This design was run with modified .lib files in place of the original ASAP7 PDK's. Gate delays, capacitances and power were changed (see the excerpt below), so these are not the results of the original ASAP7. The PDK's .lef, .gds and wire RC files are unchanged.

--- config.mk ---
export PLATFORM = asap7
export DESIGN_NAME = pbit_frame_unpacker
export DESIGN_NICKNAME = d
export VERILOG_FILES = /design/src/rtl/pbit_unpack_pkg.sv /design/src/rtl/pbit_shadow_buffer.sv /design/src/rtl/pbit_frame_unpacker.sv
export SDC_FILE = /design/constraint.sdc
export NUM_CORES = 2
export LEC_CHECK = 0
export BUFFER_PORTS_ARGS = -buffer_cell BUFx2_ASAP7_75t_R
export CORE_MARGIN = 1.5
export CORE_UTILIZATION = 41
export CORNER = TC
export DETAILED_ROUTE_END_ITERATION = 6
export HOLD_SLACK_MARGIN = 5.0
export PLACE_DENSITY = 0.67
export SLEW_MARGIN = 20
export SYNTH_ARGS = -nofsm -noshare
export SYNTH_HDL_FRONTEND = slang
export SYNTH_SLANG_ARGS = --single-unit
export TC_NLDM_LIB_FILES = /design/modified/asap7sc7p5t_AO_RVT_TT_nldm_211120.lib /design/modified/asap7sc7p5t_INVBUF_RVT_TT_nldm_220122.lib /design/modified/asap7sc7p5t_OA_RVT_TT_nldm_211120.lib /design/modified/asap7sc7p5t_SIMPLE_RVT_TT_nldm_211120.lib /design/modified/asap7sc7p5t_SEQ_RVT_TT_nldm_220123.lib
--- constraint.sdc ---
# times in ps, capacitances in fF
create_clock -name clk -period 590 [get_ports clk]
set_input_delay 118 -clock clk [delete_from_list [all_inputs] [get_ports clk]]
set_output_delay 118 -clock clk [all_outputs]
set_load 0.5 [all_outputs]
--- src/rtl/pbit_unpack_pkg.sv ---
// Shared types and sizing helpers for the pbit frame unpacker.
package pbit_unpack_pkg;

  typedef enum logic {RECV = 1'b0, DROP = 1'b1} state_t;

  function automatic int beats_per_frame(input int total, input int width);
    return (total + width - 1) / width;
  endfunction

  function automatic int idx_width(input int beats);
    return (beats > 1) ? $clog2(beats) : 1;
  endfunction

endpackage

--- src/rtl/pbit_shadow_buffer.sv ---
// Per-beat shadow storage. The frame output shows the stored beats, with the
// beat being written this cycle forwarded in, so a commit can include it.
module pbit_shadow_buffer
  import pbit_unpack_pkg::*;
#(
  parameter int DATA_WIDTH      = 256,
  parameter int TOTAL_NUM_PBITS = 1024,
  parameter int BEATS           = beats_per_frame(TOTAL_NUM_PBITS, DATA_WIDTH),
  parameter int IDX_W           = idx_width(BEATS)
) (
  input  logic                       clk,
  input  logic                       wr_en,
  input  logic [IDX_W-1:0]           wr_idx,
  input  logic [DATA_WIDTH-1:0]      wr_data,
  output logic [TOTAL_NUM_PBITS-1:0] frame
);

  for (genvar b = 0; b < BEATS; b++) begin : g_beat
    // The last slot only keeps the bits that land inside the frame.
    localparam int BW = (b == BEATS - 1) ? TOTAL_NUM_PBITS - b * DATA_WIDTH : DATA_WIDTH;
    logic [BW-1:0] mem;
    logic          hit;

    assign hit = wr_en && (wr_idx == IDX_W'(b));

    always_ff @(posedge clk) begin
      if (hit) mem <= wr_data[BW-1:0];
    end

    assign frame[b*DATA_WIDTH +: BW] = hit ? wr_data[BW-1:0] : mem;
  end

endmodule

--- src/rtl/pbit_frame_unpacker.sv ---
// Beat-stream to pbit-frame unpacker with atomic commit and malformed-frame drop.
// Optional saturating error counter: define PBIT_UNPACK_ERR_CNT_EN.
module pbit_frame_unpacker
  import pbit_unpack_pkg::*;
#(
  parameter int DATA_WIDTH      = 256,
  parameter int TOTAL_NUM_PBITS = 1024,
  parameter int ERR_CNT_WIDTH   = 16
) (
  input  logic                       clk,
  input  logic                       rst_n,
  input  logic [DATA_WIDTH-1:0]      s_axis_tdata,
  input  logic                       s_axis_tvalid,
  input  logic                       s_axis_tlast,
  output logic                       s_axis_tready,
  output logic [TOTAL_NUM_PBITS-1:0] pbits,
  output logic                       pbits_valid,
  output logic                       frame_err,
  output logic [ERR_CNT_WIDTH-1:0]   err_count
);

  localparam int BEATS = beats_per_frame(TOTAL_NUM_PBITS, DATA_WIDTH);
  localparam int IDX_W = idx_width(BEATS);
  localparam logic [IDX_W-1:0] LAST_IDX = IDX_W'(BEATS - 1);

  logic                       rdy;
  logic                       s1_vld, s1_last;
  logic [DATA_WIDTH-1:0]      s1_data;
  state_t                     state_q, state_d;
  logic [IDX_W-1:0]           idx_q, idx_d;
  logic                       wr_en, commit, err;
  logic [TOTAL_NUM_PBITS-1:0] frame;

  assign s_axis_tready = rdy;

  // Stage 1: register the accepted beat.
  always_ff @(posedge clk or negedge rst_n) begin
    if (!rst_n) begin
      rdy     <= 1'b0;
      s1_vld  <= 1'b0;
      s1_last <= 1'b0;
      s1_data <= '0;
    end else begin
      rdy     <= 1'b1;
      s1_vld  <= s_axis_tvalid & rdy;
      s1_last <= s_axis_tlast;
      if (s_axis_tvalid && rdy) s1_data <= s_axis_tdata;
    end
  end

  always_ff @(posedge clk or negedge rst_n) begin
    if (!rst_n) begin
      state_q <= RECV;
      idx_q   <= '0;
    end else begin
      state_q <= state_d;
      idx_q   <= idx_d;
    end
  end

  always_comb begin
    state_d = state_q;
    idx_d   = idx_q;
    wr_en   = 1'b0;
    commit  = 1'b0;
    err     = 1'b0;
    if (s1_vld) begin
      unique case (state_q)
        RECV: begin
          wr_en = 1'b1;
          if (idx_q == LAST_IDX) begin
            idx_d = '0;
            if (s1_last) begin
              commit = 1'b1;
            end else begin
              err     = 1'b1;
              state_d = DROP;
            end
          end else if (s1_last) begin
            err   = 1'b1;
            idx_d = '0;
          end else begin
            idx_d = idx_q + 1'b1;
          end
        end
        DROP: begin
          if (s1_last) begin
            state_d = RECV;
            idx_d   = '0;
          end
        end
        default: state_d = RECV;
      endcase
    end
  end

  // Stage 2: shadow write; a commit copies the shadow including this beat.
  pbit_shadow_buffer #(
    .DATA_WIDTH      (DATA_WIDTH),
    .TOTAL_NUM_PBITS (TOTAL_NUM_PBITS),
    .BEATS           (BEATS),
    .IDX_W           (IDX_W)
  ) u_shadow (
    .clk     (clk),
    .wr_en   (wr_en),
    .wr_idx  (idx_q),
    .wr_data (s1_data),
    .frame   (frame)
  );

  always_ff @(posedge clk or negedge rst_n) begin
    if (!rst_n) begin
      pbits       <= '0;
      pbits_valid <= 1'b0;
      frame_err   <= 1'b0;
    end else begin
      pbits_valid <= commit;
      frame_err   <= err;
      if (commit) pbits <= frame;
    end
  end

`ifdef PBIT_UNPACK_ERR_CNT_EN
  logic [ERR_CNT_WIDTH-1:0] err_cnt_q;

  always_ff @(posedge clk or negedge rst_n) begin
    if (!rst_n)                      err_cnt_q <= '0;
    else if (err && err_cnt_q != '1) err_cnt_q <= err_cnt_q + 1'b1;
  end

  assign err_count = err_cnt_q;
`else
  assign err_count = '0;
`endif

endmodule

--- asap7_excerpts/config.mk ---
# From asap7/config.mk (excerpt)
# The design's config.mk overrides what is set with ?=.
export DONT_USE_CELLS          = *x1p*_ASAP7* *xp*_ASAP7*
export DONT_USE_CELLS          += SDF* ICG*
export IO_PLACER_H             ?= M4
export IO_PLACER_V             ?= M5
export PLACE_DENSITY ?= 0.60
export MIN_ROUTING_LAYER       ?= M2
export MIN_CLK_ROUTING_LAYER   ?= M4
export MAX_ROUTING_LAYER       ?= M7
--- asap7_excerpts/tech.lef ---
# From asap7/lef/asap7_tech_1x_201209.lef (excerpt)
LAYER M1
  TYPE ROUTING ;
  DIRECTION VERTICAL ;
  PITCH 0.036 ;
  WIDTH 0.018 ;
END M1
LAYER M2
  TYPE ROUTING ;
  DIRECTION HORIZONTAL ;
  WIDTH 0.018 ;
  PITCH 0.045 0.036 ;
END M2
LAYER M3
  TYPE ROUTING ;
  DIRECTION VERTICAL ;
  PITCH 0.036 ;
  WIDTH 0.018 ;
END M3
LAYER M4
  TYPE ROUTING ;
  DIRECTION HORIZONTAL ;
  PITCH 0.048 ;
  WIDTH 0.024 ;
END M4
LAYER M5
  TYPE ROUTING ;
  DIRECTION VERTICAL ;
  PITCH 0.048 ;
  WIDTH 0.024 ;
END M5
LAYER M6
  TYPE ROUTING ;
  DIRECTION HORIZONTAL ;
  PITCH 0.064 ;
  WIDTH 0.032 ;
END M6
LAYER M7
  TYPE ROUTING ;
  DIRECTION VERTICAL ;
  PITCH 0.064 ;
  WIDTH 0.032 ;
  TYPE ROUTING ;
  DIRECTION VERTICAL ;
END M7
# From asap7/lef/asap7sc7p5t_28_R_1x_220121a.lef (excerpt)
SITE asap7sc7p5t
  CLASS CORE ;
  SIZE 0.054 BY 0.270 ;
END asap7sc7p5t
--- asap7_excerpts/setRC.tcl ---
# From asap7/setRC.tcl (excerpt)
# kohm/um and fF/um, for estimates until the routed wires are extracted.
set_layer_rc -layer M2 -resistance 4.62311E-02 -capacitance 1.84542E-01
set_layer_rc -layer M3 -resistance 3.63251E-02 -capacitance 1.53955E-01
set_layer_rc -layer M4 -resistance 2.03083E-02 -capacitance 1.89434E-01
set_layer_rc -layer M5 -resistance 1.93005E-02 -capacitance 1.71593E-01
set_layer_rc -layer M6 -resistance 1.18619E-02 -capacitance 1.76146E-01
set_layer_rc -layer M7 -resistance 1.25311E-02 -capacitance 1.47030E-01
set_wire_rc -signal -resistance 3.23151E-02 -capacitance 1.73323E-01
set_wire_rc -clock -resistance 5.13971E-02 -capacitance 1.44549E-01
--- asap7_excerpts/modified/cells.lib ---
/* modified .lib: these are not the original PDK's values */
/* Excerpt of the modified library that the flow read. Cells: for some kinds of gate, the type with
   the most total area after synthesis. It also covers part of the worst setup path after synthesis.
   Some of that path's arcs have their delay table, with only the index points near the path's slews
   and loads. Where several tables fit an arc's edges, the slowest sets its delay; tables that set
   no delay on this path are left out. The other tables are samples, cut to their first index
   points. Units and nominal conditions, the same in each file, are given once. Other cells,
   attributes and tables are omitted. */
/* /design/modified/asap7sc7p5t_AO_RVT_TT_nldm_211120.lib (modified) */
library (asap7sc7p5t_AO_RVT_TT_nldm_211120) {
  delay_model : table_lookup;
  capacitive_load_unit (1,ff);
  leakage_power_unit : "1pW";
  time_unit : "1ps";
  voltage_unit : "1V";
  nom_voltage : 0.7;
  lu_table_template (delay_template_7x7_x1) {
    variable_1 : input_net_transition;
    variable_2 : total_output_net_capacitance;
  }
  power_lut_template (power_template_7x7_x1) {
    variable_1 : input_transition_time;
    variable_2 : total_output_net_capacitance;
  }
  cell (AO21x1_ASAP7_75t_R) {
    area : 0.08748;
    pin (Y) {
      direction : output;
      function : "(A1 * A2) + (B)";
      timing () {
        related_pin : "B";
        timing_sense : positive_unate;
        timing_type : combinational;
        when : "(!A1 * A2)";
        cell_rise (delay_template_7x7_x1) {
          index_1 ("5, 10, 20");
          index_2 ("0.72, 1.44");
          values ( \
            "8.52587, 10.4384", \
            "9.61905, 11.5353", \
            "11.4595, 13.3815" \
          );
        }
      }
    }
    pin (A1) {
      direction : input;
      capacitance : 0.722832;
    }
    pin (A2) {
      direction : input;
      capacitance : 0.741026;
    }
    pin (B) {
      direction : input;
      capacitance : 0.741958;
    }
  }
  cell (AOI21x1_ASAP7_75t_R) {
    area : 0.11664;
    leakage_power () {
      value : 298.354;
    }
    pin (Y) {
      direction : output;
      function : "(!A1 * !B) + (!A2 * !B)";
      internal_power () {
        related_pin : "B";
        when : "(!A1 * !A2)";
        rise_power (power_template_7x7_x1) {
          index_1 ("5, 10, 20");
          index_2 ("0.36, 0.72");
          values ( \
            "0.3399, 0.345189", \
            "0.332202, 0.33878", \
            "0.331851, 0.331769" \
          );
        }
      }
    }
    pin (A1) {
      direction : input;
      capacitance : 1.44628;
    }
    pin (A2) {
      direction : input;
      capacitance : 1.25228;
    }
    pin (B) {
      direction : input;
      capacitance : 1.47468;
    }
  }
}
/* /design/modified/asap7sc7p5t_INVBUF_RVT_TT_nldm_220122.lib (modified) */
library (asap7sc7p5t_INVBUF_RVT_TT_nldm_211120) {
  lu_table_template (delay_template_7x7_x1) {
    variable_1 : input_net_transition;
    variable_2 : total_output_net_capacitance;
  }
  cell (BUFx2_ASAP7_75t_R) {
    area : 0.0729;
    leakage_power () {
      value : 283.766;
    }
    pin (Y) {
      direction : output;
      function : "A";
      timing () {
        related_pin : "A";
        timing_sense : positive_unate;
        timing_type : combinational;
        cell_fall (delay_template_7x7_x1) {
          index_1 ("5, 10, 20");
          index_2 ("2.88, 5.76, 11.52, 23.04, 46.08");
          values ( \
            "15.9231, 19.8176, 26.9794, 40.9173, 68.6759", \
            "17.1863, 21.0812, 28.2434, 42.2069, 69.9496", \
            "19.8461, 23.6915, 30.9292, 44.8857, 72.6808" \
          );
        }
      }
    }
    pin (A) {
      direction : input;
      capacitance : 0.614421;
    }
  }
  cell (INVx1_ASAP7_75t_R) {
    area : 0.04374;
    leakage_power () {
      value : 112.038;
    }
    pin (Y) {
      direction : output;
      function : "!A";
      timing () {
        related_pin : "A";
        timing_sense : negative_unate;
        timing_type : combinational;
        cell_rise (delay_template_7x7_x1) {
          index_1 ("5, 10");
          index_2 ("0.72, 1.44");
          values ( \
            "4.00615, 5.70792", \
            "5.04563, 6.73722" \
          );
        }
      }
    }
    pin (A) {
      direction : input;
      capacitance : 0.886497;
    }
  }
}
/* /design/modified/asap7sc7p5t_OA_RVT_TT_nldm_211120.lib (modified) */
library (asap7sc7p5t_OA_RVT_TT_nldm_211120) {
  lu_table_template (delay_template_7x7_x1) {
    variable_1 : input_net_transition;
    variable_2 : total_output_net_capacitance;
  }
  cell (OAI21x1_ASAP7_75t_R) {
    area : 0.11664;
    leakage_power () {
      value : 259.157;
    }
    pin (Y) {
      direction : output;
      function : "(!A1 * !A2) + (!B)";
      timing () {
        related_pin : "A1";
        timing_sense : negative_unate;
        timing_type : combinational;
        cell_rise (delay_template_7x7_x1) {
          index_1 ("5, 10");
          index_2 ("0.72, 1.44, 2.88");
          values ( \
            "8.05865, 10.2815, 14.693", \
            "9.24191, 11.4871, 15.9264" \
          );
        }
      }
    }
    pin (A1) {
      direction : input;
      capacitance : 1.37938;
    }
    pin (A2) {
      direction : input;
      capacitance : 1.1811;
    }
    pin (B) {
      direction : input;
      capacitance : 1.55086;
    }
  }
}
/* /design/modified/asap7sc7p5t_SIMPLE_RVT_TT_nldm_211120.lib (modified) */
library (asap7sc7p5t_SIMPLE_RVT_TT_nldm_211120) {
  lu_table_template (delay_template_7x7_x1) {
    variable_1 : input_net_transition;
    variable_2 : total_output_net_capacitance;
  }
  power_lut_template (power_template_7x7_x1) {
    variable_1 : input_transition_time;
    variable_2 : total_output_net_capacitance;
  }
  cell (AND2x2_ASAP7_75t_R) {
    area : 0.08748;
    leakage_power () {
      value : 383.452;
    }
    pin (Y) {
      direction : output;
      function : "(A * B)";
      timing () {
        related_pin : "A";
        timing_sense : positive_unate;
        timing_type : combinational;
        cell_fall (delay_template_7x7_x1) {
          index_1 ("5, 10");
          index_2 ("1.44, 2.88");
          values ( \
            "17.393, 20.1178", \
            "18.9008, 21.7097" \
          );
        }
      }
    }
    pin (A) {
      direction : input;
      capacitance : 0.45916;
    }
    pin (B) {
      direction : input;
      capacitance : 0.500006;
    }
  }
  cell (NAND2x1_ASAP7_75t_R) {
    area : 0.08748;
    leakage_power () {
      value : 135.029;
    }
    pin (Y) {
      direction : output;
      function : "(!A) + (!B)";
      timing () {
        related_pin : "A";
        timing_sense : negative_unate;
        timing_type : combinational;
        cell_rise (delay_template_7x7_x1) {
          index_1 ("5, 10");
          index_2 ("0.72, 1.44");
          values ( \
            "10.0658, 12.9411", \
            "11.7297, 14.6994" \
          );
        }
      }
    }
    pin (A) {
      direction : input;
      capacitance : 1.0991;
    }
    pin (B) {
      direction : input;
      capacitance : 1.09927;
    }
  }
  cell (NOR2x1_ASAP7_75t_R) {
    area : 0.08748;
    leakage_power () {
      value : 191.206;
    }
    pin (Y) {
      direction : output;
      function : "(!A * !B)";
      timing () {
        related_pin : "B";
        timing_sense : negative_unate;
        timing_type : combinational;
        cell_rise (delay_template_7x7_x1) {
          index_1 ("20, 40");
          index_2 ("0.72, 1.44");
          values ( \
            "8.22619, 10.6029", \
            "10.5027, 13.6773" \
          );
        }
      }
    }
    pin (A) {
      direction : input;
      capacitance : 1.19162;
    }
    pin (B) {
      direction : input;
      capacitance : 1.21044;
    }
  }
  cell (OR5x1_ASAP7_75t_R) {
    area : 0.11664;
    leakage_power () {
      value : 132.902;
    }
    pin (Y) {
      direction : output;
      function : "(A) + (B) + (C) + (D) + (E)";
      timing () {
        related_pin : "A";
        timing_sense : positive_unate;
        timing_type : combinational;
        cell_rise (delay_template_7x7_x1) {
          index_1 ("5, 10, 20");
          index_2 ("0.72, 1.44, 2.88");
          values ( \
            "14.3909, 17.2069, 22.3785", \
            "15.8974, 18.6911, 23.8475", \
            "18.7768, 21.5496, 26.6871" \
          );
        }
      }
      internal_power () {
        related_pin : "E";
        rise_power (power_template_7x7_x1) {
          index_1 ("5, 10, 20");
          index_2 ("0.72, 1.44");
          values ( \
            "0.0805339, 0.0837216", \
            "0.0790188, 0.0820774", \
            "0.0757738, 0.0779983" \
          );
        }
      }
    }
    pin (A) {
      direction : input;
      capacitance : 0.511494;
    }
    pin (B) {
      direction : input;
      capacitance : 0.46497;
    }
    pin (C) {
      direction : input;
      capacitance : 0.463326;
    }
    pin (D) {
      direction : input;
      capacitance : 0.46395;
    }
    pin (E) {
      direction : input;
      capacitance : 0.500885;
    }
  }
  cell (TIEHIx1_ASAP7_75t_R) {
    area : 0.04374;
    leakage_power () {
      value : 2.02548;
    }
    pin (H) {
      direction : output;
      function : "1";
    }
  }
}
/* /design/modified/asap7sc7p5t_SEQ_RVT_TT_nldm_220123.lib (modified) */
library (asap7sc7p5t_SEQ_RVT_TT_nldm_220123) {
  lu_table_template (delay_template_7x7) {
    variable_1 : input_net_transition;
    variable_2 : total_output_net_capacitance;
  }
  power_lut_template (passive_power_template_7x1) {
    variable_1 : input_transition_time;
  }
  cell (DFFASRHQNx1_ASAP7_75t_R) {
    area : 0.37908;
    leakage_power () {
      value : 366.465;
    }
    pin (QN) {
      direction : output;
      function : "IQN";
      timing () {
        related_pin : "CLK";
        timing_sense : non_unate;
        timing_type : rising_edge;
        cell_rise (delay_template_7x7) {
          index_1 ("5, 10");
          index_2 ("0.72, 1.44");
          values ( \
            "41.0288, 45.1781", \
            "42.4086, 46.5565" \
          );
        }
      }
    }
    pin (CLK) {
      direction : input;
      capacitance : 0.578624;
      internal_power () {
        when : "(!D * !RESETN * !SETN * !QN)";
        rise_power (passive_power_template_7x1) {
          index_1 ("5, 10, 20");
          values ( \
            "0.280365, 0.277313, 0.272189" \
          );
        }
      }
    }
    pin (D) {
      direction : input;
      capacitance : 0.702099;
    }
    pin (RESETN) {
      direction : input;
      capacitance : 0.924737;
    }
    pin (SETN) {
      direction : input;
      capacitance : 1.34931;
    }
    ff (IQN,IQNN) {
      clear : "!SETN";
      clocked_on : "CLK";
      next_state : "!D";
      preset : "!RESETN";
    }
  }
}
The following results are with the modified .lib, not the original.
Word level (Yosys, flattened, before mapping)
Cells that the tools add are included.

storage, ports and cells
  memories = 0
  bits in read-only memories = 0
  word-level logic and storage cells = 47
  bits in registers = 2312
  bits in latches = 0
  input bits = 260
  output and inout port bits = 1043
  RAM bits = 0

operators by class
  add/sub/neg operators = 1
  multiplexer cells = 20
  bitwise logic cells = 2
  div/mod/pow operators = 0
  equality and inequality tests = 4
  multipliers = 0
  shifts and indexed selects = 0
  reductions and logical operators = 7
  magnitude comparators = 0

operators with widths
  operator                                                         count
  256-bit two-way mux                                              4
  1-bit two-way mux                                                11
  2-bit two-way mux                                                3
  1-bit logical AND                                                5
  2-bit == test, second input constant                             2
  2-bit one-hot mux with 2 select lines                            1
  2-bit by 1-bit adder with 2-bit output, second input constant    1
  2-bit by 1-bit == test with 1-bit output, second input constant  1
  2-bit logical NOT                                                1
  2-bit != test, second input constant                             1
  1-bit one-hot mux with 2 select lines                            1
  2-bit AND reduction                                              1
  1-bit bitwise AND                                                1
  1-bit inverter                                                   1

Longest topological paths before layout
  depth in word-level cells = 4
  depth in mapped cells = 8
  mapped depth without buffers = 4

Modules after synthesis
Synthesis repeated with hierarchy kept, for this count alone.

second synthesis, totals
  cell total of the unflattened synthesis = 9445
  area total of the unflattened synthesis = 1377.956 um^2

modules (own cells, without submodules)
  module               cells an instance  area an instance (um^2)  instances
  pbit_frame_unpacker  5482               811.683                  1
  pbit_shadow_buffer   3963               566.273                  1

Worst setup path after synthesis
Ideal clock, no wire load.

  path type = input to register
  start point = input s_axis_tvalid
  end point = register s1_data[100]
  slack = 348.8 ps
  stages = 6
  data required time = 575.2 ps
  arrival = 226.4 ps
  path through = AND2x2 -> BUFx2 -> BUFx2 -> BUFx2 -> NOR2x1 -> AO21x1

between the ends
  word-level cells in the longest chain between the ends = 1

RTL lines
  item                  line                       RTL
  from (decl)           pbit_frame_unpacker.sv:13  input logic s_axis_tvalid,
  1-bit logical AND     pbit_frame_unpacker.sv:47  if (s_axis_tvalid && rdy) s1_data <= s_axis_tdata;
  to (signal assigned)  pbit_frame_unpacker.sv:47
  to (decl)             pbit_frame_unpacker.sv:28  logic [DATA_WIDTH-1:0] s1_data;

No other way between the ends.
A chain may end at the register's enable or synchronous reset.

Worst setup path after layout
  start point = register state_q
  end point = register pbits[651]

between the ends
  word-level cells in the longest chain between the ends = 4

RTL lines
  item                    line                        RTL
  from (decl)             pbit_frame_unpacker.sv:29   state_t state_q, state_d;
  from (signal assigned)  pbit_frame_unpacker.sv:56   state_q <= state_d;
  1-bit two-way mux       pbit_frame_unpacker.sv:68   unique case (state_q)
  1-bit two-way mux       pbit_frame_unpacker.sv:67   if (s1_vld) begin
  1-bit logical AND       pbit_shadow_buffer.sv:24    assign hit = wr_en && (wr_idx == IDX_W'(b));
  256-bit two-way mux     -
  to (signal assigned)    pbit_frame_unpacker.sv:119  if (commit) pbits <= frame;
  to (decl)               pbit_frame_unpacker.sv:16   output logic [TOTAL_NUM_PBITS-1:0] pbits,

Parallel ways exist; a longest one is shown, timed or not.

Use of the excerpt's cells after synthesis
instances and area
  library cell                   count  total area (um^2)
  DFFASRHQNx1                    1288   488.255
  AOI21x1                        768    89.580
  OR5x1                          513    59.836
  OAI21x1                        512    59.720
  AO21x1                         517    45.227
  INVx1                          1030   45.052
  AND2x2                         513    44.877
  NOR2x1                         513    44.877
  BUFx2                          581    42.355
  NAND2x1                        258    22.570
  TIEHIx1                        1      0.044
  types not in the excerpt (16)  1442   299.371
  total                          7936   1241.764

Worst setup path after synthesis, arc by arc
Ideal clock, no wire load.

launch
  path type = input to register
  input arrival = 118.0 ps

arcs
  library cell  timing arc  transitions   input transition (ps)  output load (fF)  cell delay (ps)
  AND2x2        A to Y      fall to fall  0.0                    0.61              14.4
  BUFx2         A to Y      fall to fall  6.4                    5.53              19.9
  BUFx2         A to Y      fall to fall  16.9                   6.14              23.4
  BUFx2         A to Y      fall to fall  18.5                   12.08             31.2
  NOR2x1        B to Y      fall to rise  32.8                   0.73              9.7
  AO21x1        B to Y      rise to rise  11.7                   0.70              9.9

at the end point
  arrival = 226.4 ps
  data required time = 575.2 ps
  slack = 348.8 ps

The following results are with the modified .lib, not the original.
==> results.cfg <==
[clock_tree]
clk_pin_slew_worst_paths_ps = 13
clock_sinks = 2056
cts_buffer_depth = 4
h-tree-depth = 3
cts_tree = built
clock_root_cell = BUFx16f
clock_latency_ps = 97
ctsResizeCount = 0
numCtsBuffers = 110

[drt]
detail_route.first_pass.iterations = 5
wire_per_inst_um = 3.44
route.vias.total = 87900
detail_route.iter0.violations = 2238
drt-total-wl_um = 37200
remaining_drc_errors = 0
wl_m3_um = 17100
wl_m4_um = 5520
routedLengthm2_um = 12900
route.detailed.vias_per_inst = 8.13
drtAntennaViolNets = 0

[placement]
quantity_of_i_o_buffers_inserted_on_ports = 1286
dp_hpwl_um = 26200
place_congestion = 0.589

[worst_setup_path]
worstPathArrival_ps = 564
timing.reg2reg.worst_path_depth = 7
timing.critical_path.fanout_max = 71
end_kind = flip-flop
crit_required_ps = 660
startpoint_class = flip-flop
timing.setup.critical_path_class = flip-flop to flip-flop

[floorplanning]
initial_core_utilization_pct = 41.2
die-area_um2 = 3370
floorplan.die.width_um = 58.0
die_height_um = 58.0
core_area_um2 = 3010
top_level_i_o_count = 1303
core.rowCount = 203

[global_route]
grt_util_all_layers_pct = 12.7
first_pass_grt_wire_length_um = 52500
first_global_vias = 76200
overflow = 0
grt_start_max_net_pins = 179

[logic_synthesis]
synthesis.area_um2 = 1240
yosysTopAreaCell = DFFASRHQNx1
syn-mean-instance-area_um2 = 0.156
synthesis.instances = 7936
synth.ff_latch_count = 2056
yosys.area.top_type_share_pct = 39.3
synth-warning-count = 1
synth_area_leaders = DFFASRHQNx1 39%, DFFHQNx1 18%, AOI21x1 7.2%
netlist-cell-type-count = 27
synth.yosys.seq_area_share_pct = 57.4

[timing]
grt_setup_unrepaired = no
maxClockFrequency_mhz = 2020
count_of_final_max_slew_check_failures = 0
worst_slew_margin_rel_pct = 12.0
report.final.hold_viol_count = 0
finalWorstPathRequiredPeriod_ps = 494
hold-worst-slack_ps = 22.7
final.period_utilization_pct = 83.7
finalSetupViolCount = 0
finalSetupTns_ps = 0
measured_slew_at_the_worst_slew_check_pin_ps = 282
clock_skew_ps = 10.2

[finish]
num_antenna_cells = 0
final_layout_size_suffix_gt1_share_pct = 24.2
syn2layout_area_growth_pct = 15.7
filler_cell_count = 14400
final_nets = 10400

[power_and_ir_drop]
power_density_nw_per_um2 = 12100
power.static_leakage_nw = 2020
power.ir.vdd_worst_mv = 6.15
power_mw = 17.4

[flow_run]
max_cap_viol_count = 0

[worst_hold_path]
class_of_the_tightest_hold_or_removal_check = input pin to asynchronous set/reset pin

[outcome]
run_status = finished, final reports clean
==> through the flow <==
stage          util, %  cell area [um^2]  worst slack [ps]  std cells
6_report          47.7              1440              96.0      10800
2_1_floorplan        -              1300               349       9239
3_5_place_dp      45.5              1370               224      10600
4_1_cts           47.5              1430               214      10800
5_1_grt           47.7              1440               115      10800
3_3_place_gp      45.5              1370               223      10600
==> flip-flops by register name, summed over array words and instances (netlist names) <==
| signal | cells |
|---|---|
| idx_q | 2 |
| state_q | 1 |
| u_shadow.g_beat.mem | 768 |
| frame_err | 1 |
| s1_last | 1 |
| pbits | 1024 |
| s1_data | 256 |
| pbits_valid | 1 |
| s_axis_tready | 1 |
| s1_vld | 1 |
==> worst max-delay path: stages (launching register included) <==
cell and delay (ps):
DFFASRHQNx1 62, BUFx3 47, NAND2x1 31, BUFx10 27, BUFx24 21, BUFx24 53
OR5x1 66, OAI21x1 9
==> metal layers <==
| layer | up-vias | GRT usage (%) |
|---|---|---|
| M5 | 2 | 2.96 |
| M1 | 29600 | - |
| M7 | - | 0 |
| M6 | 0 | 0 |
| M2 | 49800 | 29.8 |
| M4 | 1089 | 5.64 |
| M3 | 7441 | 24.4 |
==> synth_stat cells <==
master,number
AO21x1,517
OR5x1,513
BUFx6f,16
NAND2x1,258
BUFx12f,24
INVx2,2
AOI21x1,768
AOI22x1,1
OA21x2,256
OAI21x1,512
OR4x1,1
DFFHQNx1,768
AND4x1,4
BUFx4f,2
OR2x2,1
TIELOx1,1
DFFASRHQNx1,1288
AND3x1,1
NOR2x1,513
BUFx4,3
BUFx3,102
INVx1,1030
OR3x1,4
AND5x1,256
AND2x2,513
TIEHIx1,1
BUFx2,581
==> final cells by class <==
| class | instances | area [um^2] | share of cell area (%) |
|---|---|---|---|
| clock buffer | 163 | 56.2 | 3.92 |
| timing repair buffer | 1490 | 121 | 8.40 |
| multi-input combinational | 4118 | 424 | 29.5 |
| sequential | 2056 | 712 | 49.6 |
| tap | 611 | 17.8 | 1.24 |
| inverter | 1032 | 45.2 | 3.15 |
| tie | 1305 | 57.1 | 3.97 |
| clock inverter | 38 | 3.16 | 0.220 |
==> power breakdown <==
| group | total [mW] | internal (mW) | leakage, nW | switching [mW] |
|---|---|---|---|---|
| Clock | 4.49 | 2.74 | 193 | 1.74 |
| Combinational | 4.66 | 2.31 | 1350 | 2.35 |
| Sequential | 8.27 | 6.74 | 477 | 1.53 |
==> what timing repair did <==
action	in CTS	in global routing
setup buffers	0	0
endpoints found under the hold margin	1	0
hold buffers	1	0
==> cells by family after synthesis <==
group | synth area share, %
simple gates | 16.4
compound gates | 17.8
buf+inv | 8.51
flops | 57.4
other cells | 0.00704
==> worst paths after layout <==
kind / from / end / slack (ps)
worst min-delay path: rst_n / pbits[807] / 23
worst max register to register: state_q / pbits[651] / 96
worst max-delay path: state_q / pbits[651] / 96
max in group asynchronous: rst_n / pbits[917] / 356
min in group clk: s_axis_tdata[234] / s1_data[234] / 30
worst min register to register: u_shadow.g_beat[0].mem[138] / u_shadow.g_beat[0].mem[138] / 39
==> cells in the final DEF, fill, tap and decap left out, types with 258 or more instances in the layout <==
cell and instances:
AO21x1 517, NAND2x1 258, BUFx2 1304, AND2x2 513, DFFASRHQNx1 1288, NOR2x1 513
INVx1 1029, TIEHIx1 1289, OR5x1 513, OAI21x1 512, AOI21x1 768, DFFHQNx1 768
No activity file was read; power rests on OpenSTA's default activity.
